**src/rtl/dbg_bus_arbiter.sv**
```systemverilog
// dbg_bus_arbiter
//
// Purpose: shares the core data bus between the CPU master and the debug master.
// The debug master can also halt the CPU. The arbiter waits for any in-flight
// LW stall before it takes the bus. While the CPU is halted, it masks the
// frozen CPU request so that no access repeats.
//
// Ports:
//   clk, reset                   clock, asynchronous active-low reset
//   cpu_address/write_data/mode  CPU master request (reqw, reqs passed through)
//   stall_lw                     CPU is in the first cycle of an LW stall
//   cpu_read_data                bus return data to the CPU
//   ds_cpu_halt                  halts the datapath whenever the debug side owns the core
//   dbg_halt_req, dbg_req        debugger halt request and access request (levels)
//   dbg_we/address/write_data/reqw  debug command, sampled at accept
//   dbg_ack                      one-cycle completion pulse
//   dbg_read_data                last captured debug read data
//   dbg_halted                   CPU is parked in the halted state
//   bus_*                        muxed request to the system interconnect
//   bus_read_data                interconnect return data
module dbg_bus_arbiter #(
    parameter int unsigned READ_CYCLES = 2
) (
    input  logic        clk,
    input  logic        reset,
    input  logic [31:0] cpu_address,
    input  logic [31:0] cpu_write_data,
    input  logic [1:0]  cpu_mode,
    input  logic [1:0]  cpu_reqw,
    input  logic        cpu_reqs,
    input  logic        stall_lw,
    output logic [31:0] cpu_read_data,
    output logic        ds_cpu_halt,
    input  logic        dbg_halt_req,
    input  logic        dbg_req,
    input  logic        dbg_we,
    input  logic [31:0] dbg_address,
    input  logic [31:0] dbg_write_data,
    input  logic [1:0]  dbg_reqw,
    output logic        dbg_ack,
    output logic [31:0] dbg_read_data,
    output logic        dbg_halted,
    output logic [31:0] bus_address,
    output logic [31:0] bus_write_data,
    output logic [1:0]  bus_mode,
    output logic [1:0]  bus_reqw,
    output logic        bus_reqs,
    input  logic [31:0] bus_read_data
);

    // The counter only has to reach READ_CYCLES-1.
    localparam int unsigned CntW = (READ_CYCLES > 2) ? $clog2(READ_CYCLES) : 1;
    localparam logic [CntW-1:0] CntLast = CntW'(READ_CYCLES - 1);

    typedef enum logic [1:0] {StCpu, StHalted, StAcc, StResp} state_e;

    state_e          state_q;
    logic            cmd_we_q;
    logic [31:0]     cmd_address_q;
    logic [31:0]     cmd_write_data_q;
    logic [1:0]      cmd_reqw_q;
    logic [CntW-1:0] cnt_q;
    logic            ack_q;
    logic [31:0]     rd_q;

    always_ff @(posedge clk or negedge reset) begin
        if (!reset) begin
            state_q          <= StCpu;
            cmd_we_q         <= 1'b0;
            cmd_address_q    <= '0;
            cmd_write_data_q <= '0;
            cmd_reqw_q       <= '0;
            cnt_q            <= '0;
            ack_q            <= 1'b0;
            rd_q             <= '0;
        end else begin
            ack_q <= 1'b0;
            case (state_q)
                StCpu: begin
                    // An LW in its first stall cycle must finish its second
                    // cycle on the CPU's bus, so both exits wait for it.
                    if (dbg_req && !stall_lw) begin
                        cmd_we_q         <= dbg_we;
                        cmd_address_q    <= dbg_address;
                        cmd_write_data_q <= dbg_write_data;
                        cmd_reqw_q       <= dbg_reqw;
                        cnt_q            <= '0;
                        state_q          <= StAcc;
                    end else if (dbg_halt_req && !stall_lw) begin
                        state_q <= StHalted;
                    end
                end
                StHalted: begin
                    if (dbg_req) begin
                        cmd_we_q         <= dbg_we;
                        cmd_address_q    <= dbg_address;
                        cmd_write_data_q <= dbg_write_data;
                        cmd_reqw_q       <= dbg_reqw;
                        cnt_q            <= '0;
                        state_q          <= StAcc;
                    end else if (!dbg_halt_req) begin
                        state_q <= StCpu;
                    end
                end
                StAcc: begin
                    if (cmd_we_q) begin
                        ack_q   <= 1'b1;
                        state_q <= StResp;
                    end else if (cnt_q == CntLast) begin
                        rd_q    <= bus_read_data;
                        ack_q   <= 1'b1;
                        state_q <= StResp;
                    end else begin
                        cnt_q <= cnt_q + CntW'(1);
                    end
                end
                StResp: begin
                    // dbg_req is deliberately ignored here: it forces one idle cycle.
                    state_q <= dbg_halt_req ? StHalted : StCpu;
                end
                default: state_q <= StCpu;
            endcase
        end
    end

    always_comb begin
        bus_address    = cpu_address;
        bus_write_data = cpu_write_data;
        bus_mode       = cpu_mode;
        bus_reqw       = cpu_reqw;
        bus_reqs       = cpu_reqs;
        case (state_q)
            // The frozen CPU request is masked so that it does not repeat.
            StHalted: bus_mode = 2'b00;
            StAcc: begin
                bus_address    = cmd_address_q;
                bus_write_data = cmd_write_data_q;
                bus_mode       = cmd_we_q ? 2'b10 : 2'b01;
                bus_reqw       = cmd_reqw_q;
                bus_reqs       = 1'b0;
            end
            StResp: begin
                bus_address    = cmd_address_q;
                bus_write_data = cmd_write_data_q;
                bus_mode       = 2'b00;
                bus_reqw       = cmd_reqw_q;
                bus_reqs       = 1'b0;
            end
            default: ;
        endcase
    end

    assign cpu_read_data = bus_read_data;
    assign ds_cpu_halt   = (state_q != StCpu);
    assign dbg_halted    = (state_q == StHalted);
    assign dbg_ack       = ack_q;
    assign dbg_read_data = rd_q;

endmodule

```
**config.mk**
```make
export PLATFORM = asap7
export DESIGN_NAME = dbg_bus_arbiter
export DESIGN_NICKNAME = d
export VERILOG_FILES = /design/src/rtl/dbg_bus_arbiter.sv
export SDC_FILE = /design/constraint.sdc
export NUM_CORES = 1
export LEC_CHECK = 0
export BUFFER_PORTS_ARGS = -buffer_cell BUFx4_ASAP7_75t_R
export CELL_PAD_IN_SITES_DETAIL_PLACEMENT = 1
export CELL_PAD_IN_SITES_GLOBAL_PLACEMENT = 2
export CORE_MARGIN = 2
export CORE_UTILIZATION = 26
export CORNER = TC
export CTS_BUF_LIST = BUFx8_ASAP7_75t_R
export DETAILED_ROUTE_END_ITERATION = 8
export GPL_ROUTABILITY_DRIVEN = 0
export MAX_ROUTING_LAYER = M5
export PLACE_DENSITY = 0.8
export REMOVE_ABC_BUFFERS = 1
export SYNTH_ARGS = -nofsm -noshare
export SYNTH_HDL_FRONTEND = slang
export SYNTH_SLANG_ARGS = --single-unit
```
**constraint.sdc**
```tcl
# times in ps, capacitances in fF
create_clock -name clk -period 190 [get_ports clk]
set_input_delay 19 -clock clk [delete_from_list [all_inputs] [get_ports clk]]
set_output_delay 19 -clock clk [all_outputs]
set_load 3 [all_outputs]
```
==> impl_metrics.ini, run 1 <==
[die]
ioPinCount = 309
fp.dieW_um = 21.8
rows = 65
core_area_um2 = 312
initial_core_util = 0.265
die_area_um2 = 477
die_h_um = 21.8

[clock_network]
cts_buffers = 9
cts_tree = done
root_buffer = BUFx8
cts.clk_slew.worst_paths_ps = 20
clk_latency_ps = 56
clock-sinks = 103
ctsLongestPathBuffers = 2
h-tree-depth = 3

[yosys]
synth_area_leaders = DFFASRHQNx1, AO21x1, AND2x2
ys_seq_area_frac = 0.472
avgSynthCellArea_um2 = 0.129
netlist.top_cell.by_area = DFFASRHQNx1
ys_ff_latch = 103
synthCells = 642
ys_types = 24
syn_area_um2 = 82.7
yosysTopAreaCellShare = 0.472
ys_warn_count = 1

[sta]
hold_viol = 0
slew_viol_final = 0
fin_crit_sh = 1.48
max_freq_mhz = 3560
worst_slack_ps = -90.7
fin_skew_ps = 3.15
post-route-min-period_ps = 281
whs_ps = 3.73
fin_tns_setup_ps = -12263
tightest_slew_ps = 110
setup_violations = 173
max_slew_margin = 0.655
rsz0062_at_grt = true

[finish]
final_common_cell = BUFx4
layout_common_cells = BUFx4, AO21x1, INVx1, DFFASRHQNx1, TIEHIx1
final_layout_size_suffix_gt1_frac = 0.513
diodes = 0
area_growth_pct = 67.1
fin_nets = 1295

[routing]
post-route-drc-count = 0
ant_nets = 0
vias = 7871
postRouteWirelength_mm = 3.31
first_pass_iters = 6
wl_per_cell_um = 2.64
drt_iter0_markers = 119
vias_per_cell = 6.26

[hold_path]
hold_class = in -> reg

[placed_design]
portBuffers = 308
hpwl_mm = 2.43

[grt]
grt_start_max_net_pins = 44
grt_pass1_wl_mm = 4.81
grt-ovfl-total = 0
track_usage = 0.106
grt_pass1_vias = 7513

[pwr]
intPower_uw = 2980
clkPwrFrac = 0.090
seqPwrFrac = 0.246
p_comb_frac = 0.664
swShare = 0.377
p_leak_uw = 0.120
irDropWorstVdd_mv = 6.90
p_switching_uw = 1800
power_density_nw_per_um2 = 34600

[worst_setup_path]
cp-start-kind = register
cp.required_ps = 171
cp_max_fo = 17
cp_slowest_stage_delay_ps = 68
cp.arrival_ps = 262
cp_slowest_cell = DFFASRHQNx1
rrSetupSlack_ps = -77
path_class = reg -> out
end_kind = output pin
cp_cell_sequence = BUFx6f -> BUFx6f -> AND2x2 -> AO21x1 -> BUFx4
cpMostUsedCell = BUFx6f

[outcome]
violations = setup timing
status = finished, violations left

[job]
maxCapViolations = 0
## per-stage QoR
stage               setup slack [ps]  utilization  instance area [um2]  std cells  total power (uW)
detailed placement             -36.7        0.386                  120       1134              3910
global placement               -33.9        0.386                  120       1134              3900
global route                   -98.8        0.443                  138       1257              4970
CTS                            -89.7        0.440                  137       1251              4770
floorplan                       -340            -                 80.5        659              2740
finish                         -90.7        0.443                  138       1257              4790
## Yosys cell counts
cell type      n
OR2x2          1
AO32x1         3
AND3x1        66
BUFx6f         4
OA21x2         2
INVx2          2
NAND2x2        2
BUFx3          9
AOI21x1        1
NAND2x1        4
AND5x1        32
TIEHIx1        1
DFFASRHQNx1  103
OR4x1          1
OAI21x1        1
AO21x2        31
OR4x2          1
BUFx2         70
INVx1        103
AO21x1       133
OA211x2        2
AND2x2        67
AND2x4         1
BUFx4f         2
## logic make-up (layout without fill, tap and decap cells)
kind of cell | Yosys count | in the layout | share of synthesized area
other | 1 | 103 | 0.000529
AO/OA/AOI/OAI | 173 | 173 | 0.191
flip-flops | 103 | 103 | 0.472
AND/OR/NAND/NOR | 175 | 175 | 0.199
buffers and inverters | 190 | 573 | 0.137
## layout make-up
cell class / count / area [um2]
tie cells: 103 / 4.51
clock buffers: 10 / 1.75
inverters: 105 / 4.71
multi-input cells: 348 / 33.6
repair buffers: 452 / 50.1
clock inverters: 6 / 0.729
flip-flops and latches: 103 / 39.0
fillers: 2058 / 174
well taps: 130 / 3.79
## path summary, 6_finish.rpt
check	startpoint	to	cells past startpoint
worst min register to register	cmd_address_q[4]	cmd_address_q[4]	2
max in group asynchronous	reset	cmd_write_data_q[2]	3
worst min-delay path	dbg_reqw[0]	cmd_reqw_q[0]	3
worst max-delay path	state_q[1]	bus_write_data[5]	5
min in group asynchronous	reset	dbg_read_data[10]	3
worst max register to register	state_q[1]	cmd_write_data_q[18]	8
## power by group through the flow
stage                     logic [uW]  clock network (uW)  registers, uW
after floorplan                 1430                   0           1300
final                           3180                 433           1180
after global routing            3320                 462           1190
after detailed placement        2710                   0           1200
after global placement          2710                   0           1190
after CTS                       3150                 444           1180
## critical path: cells and delay by family (launching register included)
kind	cells	cell delay [ps]
AOI/OAI and AO/OA	1	21
buffers and inverters	3	84
DFF	1	68
and+or+nand+nor	1	26
## repair_timing
action	4_1_cts	5_1_grt
gates cloned	18	2
gates resized for setup	129	17
pin swaps	66	13
hold buffers	67	1
setup buffers	16	3
endpoints found under the hold margin	90	1
endpoints found under the setup margin	173	173
## state kept, by name (all words and copies together), names as in the netlist
register,count
cmd_write_data_q,32
state_q,2
cmd_reqw_q,2
cnt_q,1
dbg_read_data,32
cmd_we_q,1
cmd_address_q,32
dbg_ack,1
## layer usage
metal | global-route usage | wire (um) | vias up
M7 | - | 0 | -
M6 | - | 0 | 0
M5 | 0.0306 | 174 | 0
M4 | 0.0512 | 441 | 129
M3 | 0.140 | 1360 | 519
M2 | 0.183 | 1340 | 4281
M1 | - | - | 2942
Power figures use the tool's default switching activity.
==> run 2, diff against run 1 <==
--- a/config.mk
+++ b/config.mk
@@ -6,8 +6,10 @@
 export NUM_CORES = 1
 export LEC_CHECK = 0
 export BUFFER_PORTS_ARGS = -buffer_cell BUFx4_ASAP7_75t_R
+export CAP_MARGIN = 20
 export CELL_PAD_IN_SITES_DETAIL_PLACEMENT = 1
 export CELL_PAD_IN_SITES_GLOBAL_PLACEMENT = 2
+export CORE_ASPECT_RATIO = 0.6
 export CORE_MARGIN = 2
 export CORE_UTILIZATION = 26
 export CORNER = TC
==> impl_metrics.ini, run 2 (same netlist as run 1, synthesis figures left out) <==
[sta]
tightest_slew_ps = 115
fin_tns_setup_ps = -12687
worst_slack_ps = -91.1
rsz0062_at_grt = true
hold_viol = 0
slew_viol_final = 0
fin_crit_sh = 1.48
post-route-min-period_ps = 281
max_slew_margin = 0.641
max_freq_mhz = 3560
fin_skew_ps = 3.75
setup_violations = 174

[die]
die_area_um2 = 481
core_area_um2 = 310
fp.dieW_um = 27.0
initial_core_util = 0.267
die_h_um = 17.8
rows = 50
ioPinCount = 309

[placed_design]
dp.cells = 1107
portBuffers = 308
place_ws_ps = -38.5
hpwl_mm = 2.49

[routing]
postRouteWirelength_mm = 3.49
drt_iter0_markers = 187
post-route-drc-count = 0
wl_per_cell_um = 2.81
first_pass_iters = 4
vias = 8193
ant_nets = 0
vias_per_cell = 6.59

[finish]
final_common_cell = BUFx4
layout_common_cells = BUFx4, AO21x1, INVx1
fin_nets = 1312
seq_area_um2 = 39.0
area_growth_pct = 70.7
final_cells = 1244
multiInputGateArea_um2 = 33.4
final_layout_size_suffix_gt1_frac = 0.520
diodes = 0
n_fill_cell = 2024

[clock_network]
ctsLongestPathBuffers = 2
cts.clk_slew.worst_paths_ps = 21
h-tree-depth = 3
cts_tree = done
clk_latency_ps = 59
cts_buffers = 9
root_buffer = BUFx8
clock-sinks = 103

[grt]
grt-ovfl-total = 0
grt_pass1_vias = 7787
track_usage = 0.108
grt_start_max_net_pins = 36
grt_pass1_wl_mm = 4.90

[outcome]
violations = setup timing
status = finished, violations left

[worst_setup_path]
cp.arrival_ps = 262
cp-start-kind = register
end_kind = output pin
path_class = reg -> out
cp.required_ps = 171
cp_max_fo = 8

[pwr]
power_density_nw_per_um2 = 35800
p_leak_uw = 0.125
irDropWorstVdd_mv = 9.95
power_uw = 5050

[hold_path]
hold_class = in -> reg

[job]
maxCapViolations = 0
-- run 2: cell types whose count changed in the layout (fill, tap and decap cells not counted), sizes merged --
cell | previous run | this run
BUF | 462 | 477
INV | 110 | 111
NAND2 | 6 | 7
-- run 2: worst max-delay path: stages (launching register included) --
cell and delay (ps):
DFFASRHQNx1 71, BUFx6f 32, INVx8 16, BUFx6f 20, NAND2x2 7, OA211x2 36
BUFx6f 20
-- run 2: metrics by stage --
stage / area, um2 / hold slack (ps) / utilization
2_1_floorplan: 80.5 / -2.16 / -
3_3_place_gp: 120 / 35.1 / 0.388
3_5_place_dp: 120 / 33.8 / 0.388
4_1_cts: 135 / 4.00 / 0.436
5_1_grt: 141 / 3.24 / 0.456
6_report: 141 / 7.68 / 0.456
-- run 2: timing repair --
action,CTS,global route
endpoints found under the setup margin,174,177
pin swaps,18,72
resized for setup,126,119
setup buffers,11,15
hold buffers,72,0
gates cloned,17,11
hold endpoints to repair,90,0
-- run 2: worst paths after layout --
check	start	endpoint	slack, ps	cells after the start
min reg2reg	cmd_address_q[11]	cmd_address_q[11]	67	2
max reg2reg	state_q[1]	dbg_read_data[18]	-74	6
min	dbg_write_data[9]	cmd_write_data_q[9]	8	3
min in group asynchronous	reset	cmd_address_q[11]	16	4
max	state_q[1]	bus_mode[1]	-91	6
max in group asynchronous	reset	cmd_write_data_q[28]	117	4
-- run 2: metal layers --
layer  global-route usage  wire length (um)  vias up
M4                 0.0487               401      226
M7                      -                 0        -
M5                 0.0439               309        0
M6                      -                 0        0
M1                      -                 -     2977
M3                  0.139              1410      564
M2                  0.182              1370     4426
-- run 2: area by class of cell --
class,instances,share of cell area
sequential,103,0.277
inverter,105,0.0334
clock inverter,7,0.00558
tie,103,0.0319
multi-input combinational,349,0.236
clock buffer,9,0.0112
timing repair buffer,468,0.384
tap,100,0.0207
-- run 2: power by group --
part	switching, uW	internal (uW)
combinational	1550	1900
sequential	100	1080
clock	244	179
